## config.mk

```make
export PLATFORM = ihp-sg13g2
export DESIGN_NAME = spis_regfile
export DESIGN_NICKNAME = d
export VERILOG_FILES = /design/src/rtl/spis_regfile.sv
export SDC_FILE = /design/constraint.sdc
export NUM_CORES = 1
export LEC_CHECK = 0
export BUFFER_PORTS_ARGS = -buffer_cell sg13g2_buf_1
export CAP_MARGIN = 5
export CORE_MARGIN = 24
export CORE_UTILIZATION = 40
export DETAILED_ROUTE_END_ITERATION = 8
export GPL_ROUTABILITY_DRIVEN = 0
export PLACE_DENSITY = 0.66
export SETUP_SLACK_MARGIN = 0.3
export SYNTH_ARGS = -nofsm -noshare
export SYNTH_HDL_FRONTEND = slang
export SYNTH_SLANG_ARGS = --single-unit
```

## constraint.sdc

```tcl
create_clock -name aclk -period 2.1 [get_ports aclk]
set_clock_uncertainty 0.15 [all_clocks]
set_input_delay 0.525 -clock aclk [delete_from_list [all_inputs] [get_ports aclk]]
set_output_delay 0.525 -clock aclk [all_outputs]
set_load 0.01 [all_outputs]
```

## src/rtl/spis_regfile.sv

```systemverilog
// Register file for the SPI-slave bridge: command/status/debug capture registers,
// sticky buffer error flags and a timed per-side buffer soft-reset generator.
module spis_regfile #(
    parameter int NUM_DIAG  = 2,
    parameter int NUM_BUF   = 2,
    parameter int SRST_HOLD = 4
) (
    input  logic                    aclk,
    input  logic                    rst,
    input  logic [31:0]             wdata,
    input  logic                    write,
    input  logic                    read,
    input  logic [15:0]             addr,
    output logic [31:0]             rdata,
    output logic                    rvalid,
    input  logic                    avmmtransvld_up,
    input  logic [31:0]             s_status_in,
    input  logic [32*NUM_DIAG-1:0]  s_diag_in,
    input  logic [NUM_DIAG-1:0]     load_dbg_bus,
    input  logic [2*NUM_BUF-1:0]    buf_err_evt,
    output logic [2*NUM_BUF-1:0]    buf_soft_reset,
    output logic                    sft_rst_ctrl,
    output logic                    srst_busy,
    output logic [31:0]             s_cmd,
    output logic [31:0]             s_status,
    output logic [32*NUM_DIAG-1:0]  s_diag
);
    localparam int          NB        = 2 * NUM_BUF;
    localparam logic [31:0] UNMAPPED  = 32'hDEADBEEF;
    localparam logic [7:0]  HOLD_LOAD = 8'(SRST_HOLD - 1);

    typedef enum logic {ST_IDLE, ST_HOLD} srst_state_e;

    function automatic logic [15:0] sat_inc(input logic [15:0] v);
        return (v == 16'hFFFF) ? v : v + 16'd1;
    endfunction

    srst_state_e            state_q, state_d;
    logic [7:0]             cnt_q, cnt_d;
    logic [NB-1:0]          bsr_q, bsr_d;
    logic [31:0]            s_cmd_q, s_cmd_d;
    logic [31:0]            s_status_q;
    logic [32*NUM_DIAG-1:0] s_diag_q, s_diag_d;
    logic [NB-1:0]          err_sticky_q, err_sticky_d;
    logic                   sft_vld_p1_q, sft_bit_p1_q;
    logic                   sft_rst_ctrl_q, sft_rst_ctrl_d;
    logic [15:0]            unmap_cnt_q, unmap_cnt_d;
    logic [31:0]            rdata_q, rdata_d;
    logic                   rvalid_q;

    logic                   sel_cmd, sel_status, sel_err, sel_srst, sel_unmap, mapped;
    logic [NUM_DIAG-1:0]    diag_hit;
    logic [NB-1:0]          srst_bits, err_clr;
    logic [31:0]            rd_word;

    always_comb begin
        sel_cmd    = (addr == 16'h0000);
        sel_status = (addr == 16'h000C);
        sel_err    = (addr == 16'h0040);
        sel_srst   = (addr == 16'h0044);
        sel_unmap  = (addr == 16'h0048);
        diag_hit   = '0;
        for (int i = 0; i < NUM_DIAG; i++) begin
            diag_hit[i] = (addr == 16'(16 + 4 * i));
        end
        mapped = sel_cmd | sel_status | sel_err | sel_srst | sel_unmap | (|diag_hit);
    end

    // Soft-reset hold FSM: state register
    always_ff @(posedge aclk) begin
        if (rst) begin
            state_q <= ST_IDLE;
            cnt_q   <= '0;
            bsr_q   <= '0;
        end else begin
            state_q <= state_d;
            cnt_q   <= cnt_d;
            bsr_q   <= bsr_d;
        end
    end

    // Next state: a nonzero write (re)arms the hold, otherwise count down to release
    always_comb begin
        srst_bits = (write && sel_srst) ? wdata[NB-1:0] : '0;
        state_d   = state_q;
        cnt_d     = cnt_q;
        bsr_d     = bsr_q;
        if (|srst_bits) begin
            state_d = ST_HOLD;
            cnt_d   = HOLD_LOAD;
            bsr_d   = bsr_q | srst_bits;
        end else if (state_q == ST_HOLD) begin
            if (cnt_q == 8'd0) begin
                state_d = ST_IDLE;
                bsr_d   = '0;
            end else begin
                cnt_d = cnt_q - 8'd1;
            end
        end
    end

    always_comb begin
        srst_busy = (state_q == ST_HOLD);
    end

    always_comb begin
        s_cmd_d = s_cmd_q;
        if (write && sel_cmd) s_cmd_d = wdata;
        if (avmmtransvld_up)  s_cmd_d[0] = 1'b0;

        s_diag_d = s_diag_q;
        for (int i = 0; i < NUM_DIAG; i++) begin
            if (load_dbg_bus[i]) s_diag_d[32*i +: 32] = s_diag_in[32*i +: 32];
        end

        err_clr      = (write && sel_err) ? wdata[NB-1:0] : '0;
        err_sticky_d = (err_sticky_q & ~err_clr) | buf_err_evt;

        sft_rst_ctrl_d = sft_vld_p1_q ? sft_bit_p1_q : sft_rst_ctrl_q;

        unmap_cnt_d = unmap_cnt_q;
        if (write && sel_unmap)    unmap_cnt_d = '0;
        else if (write && !mapped) unmap_cnt_d = sat_inc(unmap_cnt_q);
    end

    always_comb begin
        rd_word = UNMAPPED;
        if (sel_cmd)    rd_word = s_cmd_q & 32'hFF1F_FFFF;
        if (sel_status) rd_word = s_status_q;
        if (sel_err) begin
            rd_word           = '0;
            rd_word[NB-1:0]   = err_sticky_q;
        end
        if (sel_srst) begin
            rd_word           = '0;
            rd_word[8]        = sft_rst_ctrl_q;
            rd_word[NB-1:0]   = bsr_q;
        end
        if (sel_unmap)  rd_word = {16'h0000, unmap_cnt_q};
        for (int i = 0; i < NUM_DIAG; i++) begin
            if (diag_hit[i]) rd_word = s_diag_q[32*i +: 32];
        end
        rdata_d = read ? rd_word : '0;
    end

    // Stage p1: sft_rst_ctrl write captured here, applied to the output one edge later
    always_ff @(posedge aclk) begin
        if (rst) begin
            s_cmd_q        <= '0;
            s_status_q     <= '0;
            s_diag_q       <= '0;
            err_sticky_q   <= '0;
            sft_vld_p1_q   <= 1'b0;
            sft_bit_p1_q   <= 1'b0;
            sft_rst_ctrl_q <= 1'b0;
            unmap_cnt_q    <= '0;
            rdata_q        <= '0;
            rvalid_q       <= 1'b0;
        end else begin
            s_cmd_q        <= s_cmd_d;
            s_status_q     <= s_status_in;
            s_diag_q       <= s_diag_d;
            err_sticky_q   <= err_sticky_d;
            sft_vld_p1_q   <= write && sel_srst;
            sft_bit_p1_q   <= wdata[8];
            sft_rst_ctrl_q <= sft_rst_ctrl_d;
            unmap_cnt_q    <= unmap_cnt_d;
            rdata_q        <= rdata_d;
            rvalid_q       <= read;
        end
    end

    assign rdata          = rdata_q;
    assign rvalid         = rvalid_q;
    assign buf_soft_reset = bsr_q;
    assign sft_rst_ctrl   = sft_rst_ctrl_q;
    assign s_cmd          = s_cmd_q;
    assign s_status       = s_status_q;
    assign s_diag         = s_diag_q;
endmodule

```

---- Word-level counts from Yosys, hierarchy flattened ----
Index checks and enable logic that the tools add are counted.
storage, ports and cells
  bits in writable memories ............... 0
  ROM bits ................................ 0
  output and inout bits ................... 167
  word-level logic and storage cells ...... 76
  input bits .............................. 155
  memories kept ........................... 0
  register bits after elaboration ......... 197
  bits in latches ......................... 0
cells by class
  div/mod/pow operators ................... 0
  bitwise logic cells ..................... 12
  shift operators ......................... 0
  reduce and logical (&&, ||, !) cells .... 20
  $mul .................................... 0
  muxes and demuxes ....................... 18
  eq/ne operators ......................... 8
  magnitude comparators ................... 0
  add/subtract/negate cells ............... 2
operator list
  cell                     number
  $mux W32                 7
  $eq A16 B7 Y1 const B    3
  $eq A16 B5 Y1 const B    2
  $mux W4                  5
  $add A16 B1 Y16 const B  1
  $eq A16 B16 Y1 const B   1
  $eq A16 B4 Y1 const B    1
  $logic_not A16 Y1        1
  $logic_not A8 Y1         1
  $or A4 B4 Y4             2
  $reduce_and A2 Y1        4
  $reduce_or A2 Y1         4
  $sub A8 B1 Y8 const B    1
  $mux W2                  3
  $logic_and A1 B1 Y1      5
  $or A1 B1 Y1             5
  $reduce_or A5 Y1         1
  $and A4 B4 Y4            1
  $not A4 Y4               1
  $reduce_bool A2 Y1       2
  $reduce_or A4 Y1         1
  $mux W1                  3
  $not A1 Y1               3
  $ne A2 B2 Y1 const B     1
  $logic_not A1 Y1         1

---- Depth between registers and ports, before layout ----
Gate-level depths: netlist of run 1.
  depth after elaboration ................. 9
  depth in mapped cells ................... 10
  mapped depth without buffers ............ 6

---- Least setup slack after synthesis of run 1 ----
No wires, ideal clock.
  kind .................................... input to register
  start ................................... input port addr[8]
  end ..................................... register unmap_cnt_q[6]
  path buffers ............................ 3
  data required time ...................... 1,832 ps
  path slack .............................. 422 ps
  cell stages on the path ................. 8
  library setup time ...................... 118 ps
  arrival time ............................ 1,410 ps
  cell sequence ........................... nor4_2 nand3_1 buf_4 buf_8 o21ai_1 buf_8 nor3_2 mux2_1
on the way
  word-level cells in the longest chain between the ends .. 9
RTL lines
  what                                                       line    source
  start: declaration                                         13      input logic [15:0] addr,
  $eq A16 B4 Y1 / $logic_not A16 Y1 (equally long branches)  58, 57
  $or A1 B1 Y1 (5 in series)                                 66      mapped = sel_cmd | sel_status | sel_err | sel_srst | sel_unmap | (|diag_hit);
  $logic_not A1 Y1                                           123     else if (write && !mapped) unmap_cnt_d = sat_inc(unmap_cnt_q);
  $logic_and A1 B1 Y1                                        123
  $reduce_and A2 Y1 (no line)                                n/a
  end signal: assignment                                     167     unmap_cnt_q <= unmap_cnt_d;
  end: declaration                                           47      logic [15:0] unmap_cnt_q, unmap_cnt_d;
Several ways; a longest one is shown, not always the timed one.
A chain may end at the register's enable or synchronous reset.

---- Worst setup path after layout of run 1 ----
  start ................................... input port addr[3]
  end ..................................... register unmap_cnt_q[14]
Same word-level chain as after synthesis.

==> results of run 1 <==
-- worst min-delay path by stage --
| stage | from | end | slack [ns] | cells after the start |
|---|---|---|---|---|
| after floorplan | cnt_q[7] | cnt_q[7] | 0.11 | 2 |
| after global placement | sft_bit_p1_q | sft_rst_ctrl | 0.12 | 2 |
| after detailed placement | sft_bit_p1_q | sft_rst_ctrl | 0.12 | 2 |
| after CTS | avmmtransvld_up | s_cmd[0] | 0.10 | 2 |
| after global routing | avmmtransvld_up | s_cmd[0] | 0.10 | 2 |
| final | avmmtransvld_up | s_cmd[0] | 0.12 | 2 |
-- cell families (layout without fill, tap and decap cells) --
logic type,after synthesis,count (layout),share of synthesized area
buffers and inverters,108,525,0.05733
other,1,197,0.0004359
muxes,3,3,0.003270
DFF,197,197,0.5797
xor gates and xnor gates,4,4,0.003488
and+or+nand+nor,390,390,0.2047
AOI/OAI and AO/OA,268,268,0.1511
-- stage by stage --
stage          std cells  hold slack (ns)  power [mW]  instance area (um^2)  setup WS, ns
3_3_place_gp        1525           0.1185       5.751                 20660       0.07506
4_1_cts             1579           0.1033       9.189                 22200        0.4324
3_5_place_dp        1525           0.1226       5.759                 20660       0.04124
5_1_grt             1584           0.1025       9.406                 22230        0.3106
2_1_floorplan       1167           0.1104       5.522                 18070        0.4223
6_report            1584           0.1228       9.151                 22230        0.3908
-- repair_timing --
action / CTS / global route
setup endpoints to repair: 0 / 2
setup buffers: 0 / 5
hold buffers: 0 / 0
-- layer usage --
metal | part of all wire | wire, um
Metal5 | 0 | 0
Metal4 | 0.031 | 1520
Metal3 | 0.45 | 21710
Metal2 | 0.52 | 25370
-- power by group through the flow --
stage | logic, mW | registers, mW | clock network [mW]
after floorplan | 0.202 | 5.32 | 0
after detailed placement | 0.439 | 5.32 | 0
after global routing | 0.495 | 5.28 | 3.63
after global placement | 0.434 | 5.32 | 0
after CTS | 0.442 | 5.28 | 3.47
final | 0.443 | 5.27 | 3.43
-- state kept, by name, indices dropped and copies added, names as in the netlist --
name and count:
rvalid 1, sft_rst_ctrl 1, rdata 32, unmap_cnt_q 16, buf_soft_reset 4, sft_bit_p1_q 1, s_status 32, cnt_q 8
srst_busy 1, sft_vld_p1_q 1, err_sticky_q 4, s_diag 64, s_cmd 32
-- cell type report --
| class | instances | area [um^2] |
|---|---|---|
| inverters | 35 | 190.5 |
| flip-flops and latches | 197 | 9651 |
| repair buffers | 436 | 3393 |
| multi-input cells | 665 | 6037 |
| fillers | 2318 | 18640 |
| clock buffers | 49 | 1504 |
| tie cells | 197 | 1430 |
| clock inverters | 5 | 27.22 |
-- placed cells by master (no fill, tap or decap), types with 12 or more instances in the layout --
master | synthesis | layout
o21ai_1 | 71 | 71
buf_8 | 7 | 44
buf_16 | 0 | 16
dfrbpq_1 | 197 | 197
nand2b_1 | 72 | 72
inv_1 | 35 | 40
nor2b_1 | 36 | 36
a22oi_1 | 18 | 18
buf_2 | 10 | 19
tiehi | 1 | 197
nor2_1 | 28 | 28
nand2_1 | 168 | 168
a21oi_1 | 169 | 169
or3_1 | 12 | 12
buf_1 | 42 | 404
==> out/qor.csv, run 1 <==
stage;metric;value;unit
outcome;status;finished, violations left;
outcome;violations;fanout limit;
power;vdd_ir_drop_max;12.52;mV
global_route;grt_use_total;0.09878;
power;power_frac_seq;0.576;
sta;drv_fanout;1;
floorplanning;initial_core_util;0.4074;
floorplanning;io_pins;322;
worst_setup_path;path_depth;8;
route;viasPerCell;5.420;
worst_setup_path;cp_max_fo;8;
sta;fin_setup_tns;0;ns
worst_setup_path;cp.arrival;1.82;ns
worst_setup_path;critPathKind;in -> reg;
worst_setup_path;cp_top_family;compound AO/OA/AOI/OAI gates;
worst_hold_path;hp-class;in -> reg;
sta;tightest_slew;0.3325;ns
power;leakage;1274;nW
cts;clkTransAtPathRegs;0.03;ns
route;first_pass_iters;4;
synthesis;synthTopCellsByArea;dfrbpq_1 (58%), a21oi_1 (9.2%), nand2_1 (7.3%), nand2b_1 (3.9%), o21ai_1 (3.9%);
placed_design;portBuffers;321;
final_layout;final_layout_size_suffix_gt1_frac;0.06124;
synthesis;syn-cell-area;0.01665;mm^2
floorplanning;dieArea;0.06351;mm^2
synthesis;synth.distinct_cells;35;
global_route;use_metal2;0.2456;
sta;fmax;585.1;MHz
worst_setup_path;cp.required;2.21;ns
cts;cts_tree;done;
worst_setup_path;crit_chain;buf_1 > nor2b_1 > a21oi_1 > o21ai_1 > o21ai_1 > buf_2 > or4_1 > and3_1;
placed_design;hpwl;40040;um
floorplanning;taps;0;
sta;drv_slew;0;
global_route;grt_pass1_wl;69840;um
synthesis;synth_warnings;1;
final_layout;fin_nets;1736;
cts;root_buffer;buf_8;
sta;hold_viol;0;
global_route;grt_pass1_vias;8661;
final_layout;antenna_cells;0;
synthesis;synth_area_leader_cell;dfrbpq_1;
synthesis;synth_cells;971;
sta;post-route-min-period;1.709;ns
worst_setup_path;endpoint;unmap_cnt_q[14];
power;power.net_switching;1.495;mW
worst_setup_path;path_buf_inv;2;
route;drc;0;
synthesis;yosysMostFrequentCell;dfrbpq_1;
synthesis;ys.flop_type;dfrbpq_1;
worst_setup_path;r2r_end;unmap_cnt_q[14];
worst_setup_path;reg2reg_setup_slack;0.59;ns
floorplanning;die_x;252.0;um
cts;cts_max_level;5;
worst_setup_path;cp_slowest_cell;o21ai_1;
worst_setup_path;worstSetupStartpointType;input port;
floorplanning;rows;53;
final_layout;syn2layout_area_growth;33.53;%
sta;post-route-period-util;0.8139;
synthesis;synth.top_cell.area_share;0.5797;
power;pwr-share-comb;0.048;
power;p_int;7.655;mW
route;routedWlPerCell;30.68;um
worst_setup_path;slowest_delay;0.26;ns
floorplanning;die_h;252.0;um
cts;clock_sinks;197;
route;drt_iter0_drc;473;
cts;cts_buffers;49;
route;drtAntennaViolNets;0;
route;totalWireLength;48600;um
power;power-per-cell-area;411.6;mW/mm^2
cts;clk_latency;0.37;ns
global_route;grt.overflow.total;0;
cts;cts_max_path_buffers;3;
global_route;grt_antenna_before_repair;0;
cts;ctsResizeCount;0;
synthesis;syn_area_per_cell;17.15;um^2
power;power.share.clock;0.375;
worst_setup_path;timing.rr.start;unmap_cnt_q[3];
sta;relSlewSlack;0.8674;
synthesis;ys_top_cells_by_count;dfrbpq_1 (197), a21oi_1 (169), nand2_1 (168);
final_layout;fin_util;0.5440;
sta;setup_viol;0;
global_route;grt_max_degree;17;
sta;rsz0062_at_grt;false;
flow_run;max_cap_violations;0;
synthesis;ys_ff_latch;197;
global_route;grt_util_metal3;0.1572;
worst_setup_path;crit_path_end_kind;register;
synthesis;ys_seq_area_frac;0.5797;
worst_setup_path;r2r_cells;7;
floorplanning;core_area;0.04087;mm^2
route;via_count;8585;
power;switching_share;0.1633;
worst_setup_path;crit_top_cell;o21ai_1;
global_route;gr-max-usage-layer;Metal2;
worst_setup_path;crit_start;addr[3];
global_route;use_metal4;0.001412;
(Power assumes the default switching activity.)
==> run 2, diff against run 1 <==
--- a/config.mk
+++ b/config.mk
@@ -11,7 +11,7 @@
 export CORE_UTILIZATION = 40
 export DETAILED_ROUTE_END_ITERATION = 8
 export GPL_ROUTABILITY_DRIVEN = 0
-export PLACE_DENSITY = 0.66
+export PLACE_DENSITY = 0.68
 export SETUP_SLACK_MARGIN = 0.3
 export SYNTH_ARGS = -nofsm -noshare
 export SYNTH_HDL_FRONTEND = slang
==> constraint.sdc (replaced) <==
create_clock -name aclk -period 1.45 [get_ports aclk]
set_clock_uncertainty 0.15 [all_clocks]
set_input_delay 0.3625 -clock aclk [delete_from_list [all_inputs] [get_ports aclk]]
set_output_delay 0.3625 -clock aclk [all_outputs]
set_load 0.01 [all_outputs]
==> out/qor.csv, run 2 (synthesis results as in run 1) <==
stage;metric;value;unit;change
sta;drv_fanout;1;;unchanged
placed_design;dp_slack;-0.3742;ns;-0.4154 ns
worst_setup_path;r2r_cells;7;;unchanged
sta;setup_ws;-0.05607;ns;-0.4469 ns
final_layout;antenna_cells;0;;unchanged
route;drt_iter0_drc;751;;+59%
global_route;grt_use_total;0.1227;;+0.02390
sta;setup_viol;37;;+37
final_layout;stdcell_count;1977;;+25%
global_route;grt_pass1_wl;87120;um;+25%
final_layout;final_cell_mix;buf_1 (459), buf_8 (215), tiehi (197), dfrbpq_2 (138), a21oi_1 (124);;
final_layout;fin_nets;2129;;+23%
cts;root_buffer;buf_8;;
route;drc;0;;unchanged
placed_design;dp.cells;1595;;+4.6%
final_layout;fin_area;0.03035;mm^2;+37%
cts;cts_max_path_buffers;3;;unchanged
route;viasPerCell;5.503;;+1.5%
final_layout;nFillCells;1620;;-30%
route;first_pass_iters;4;;unchanged
global_route;grt_antenna_before_repair;0;;unchanged
route;via_count;10880;;+27%
floorplanning;die_x;252.0;um;unchanged
route;routedWlPerCell;31.94;um;+4.1%
sta;post-route-period-util;1.039;;
sta;fmax;664.0;MHz;
cts;clk_latency;0.38;ns;about the same
route;drtAntennaViolNets;0;;unchanged
global_route;grt_pass1_vias;10580;;+22%
cts;clock_sinks;197;;unchanged
worst_setup_path;worstSetupStartpointType;input port;;
sta;rsz0062_at_grt;true;;
sta;relSlewSlack;0.8437;;-0.02367
global_route;grt.overflow.total;0;;unchanged
outcome;status;finished, violations left;;
power;power;14.02;mW;+53%
sta;drv_slew;0;;unchanged
worst_setup_path;cp_max_fo;4;;-4
floorplanning;core_area;0.04087;mm^2;unchanged
power;vdd_ir_drop_max;13.25;mV;+5.8%
placed_design;portBuffers;321;;unchanged
power;leakage;1008;nW;-21%
final_layout;final_layout_size_suffix_gt1_frac;0.3045;;+0.2433
floorplanning;io_pins;322;;unchanged
cts;cts_buffers;49;;unchanged
power;power-per-cell-area;461.9;mW/mm^2;+12%
worst_setup_path;cp.arrival;1.61;ns;-0.21 ns
final_layout;final_common_cell;buf_1;;
floorplanning;rows;53;;unchanged
floorplanning;initial_core_util;0.4074;;unchanged
floorplanning;dieArea;0.06351;mm^2;unchanged
sta;hold_viol;0;;unchanged
worst_setup_path;critPathKind;in -> reg;;
sta;fin_setup_tns;-0.5487;ns;-0.5487 ns
worst_hold_path;hp-class;in -> reg;;
global_route;grt_max_degree;17;;unchanged
flow_run;max_cap_violations;0;;unchanged
worst_setup_path;crit_path_end_kind;register;;
sta;tightest_slew;0.3918;ns;+0.05935 ns
placed_design;place_area;0.02174;mm^2;+5.2%
cts;cts_tree;done;;
sta;holdWs;0.02227;ns;-0.1006 ns
worst_setup_path;cp.required;1.55;ns;-0.66 ns
outcome;violations;fanout limit, setup timing;;
route;totalWireLength;63150;um;+30%
final_layout;syn2layout_area_growth;82.28;%;
final_layout;largest_register_ffs;64;;unchanged
cts;clkTransAtPathRegs;0.03;ns;about the same
sta;post-route-min-period;1.506;ns;
final_layout;fin_util;0.7426;;+0.1986
placed_design;hpwl;40310;um;+0.67%
worst_hold_path;min_path_cells;3;;+1
floorplanning;die_h;252.0;um;unchanged
floorplanning;taps;0;;unchanged
cts;cts_max_level;5;;unchanged
-- run 2: worst paths after layout --
check / slack (ns) / startpoint / endpoint
hold reg to reg: 0.14 / sft_bit_p1_q / sft_rst_ctrl
hold / removal: 0.02 / s_diag_in[63] / s_diag[63]
setup / recovery: -0.06 / addr[5] / buf_soft_reset[1]
setup reg to reg: 0.08 / unmap_cnt_q[6] / unmap_cnt_q[12]
-- run 2: report_power, final --
group          switching (mW)  internal, mW  total (mW)
combinational           0.565         0.718        1.28
sequential             0.0887          7.60        7.69
clock                    1.75          3.29        5.04
-- run 2: worst max-delay path, stage by stage --
cell,delay [ns]
buf_1,0.07
nor4_2,0.18
nand3_1,0.16
buf_4,0.13
buf_8,0.08
buf_16,0.07
nor4_2,0.17
nor3_1,0.08
or2_1,0.16
buf_1,0.10
nor2_2,0.05
-- run 2: routing by layer --
metal,global-route usage,vias up,wire (um)
Metal1,-,5243,-
Metal2,0.3221,5161,34050
Metal3,0.1745,476,24720
Metal4,0.01103,0,4379
Metal5,0,-,0
-- run 2: layout make-up --
class	instances	area (um^2)	area share
Timing Repair Buffer	829	10670	0.3514
Inverter	35	194.1	0.006397
Tie cell	197	1430	0.04711
Clock inverter	5	27.22	0.0008968
Clock buffer	49	1504	0.04956
Sequential cell	197	9901	0.3263
Multi-Input combinational cell	665	6626	0.2183
-- run 2: what timing repair did --
| item | CTS | global route |
|---|---|---|
| hold buffers | 106 | 2 |
| setup buffers | 155 | 65 |
| endpoints found under the hold margin | 106 | 2 |
| pin swaps | 60 | 62 |
| endpoints found under the setup margin | 265 | 265 |
| gates resized for setup | 527 | 92 |
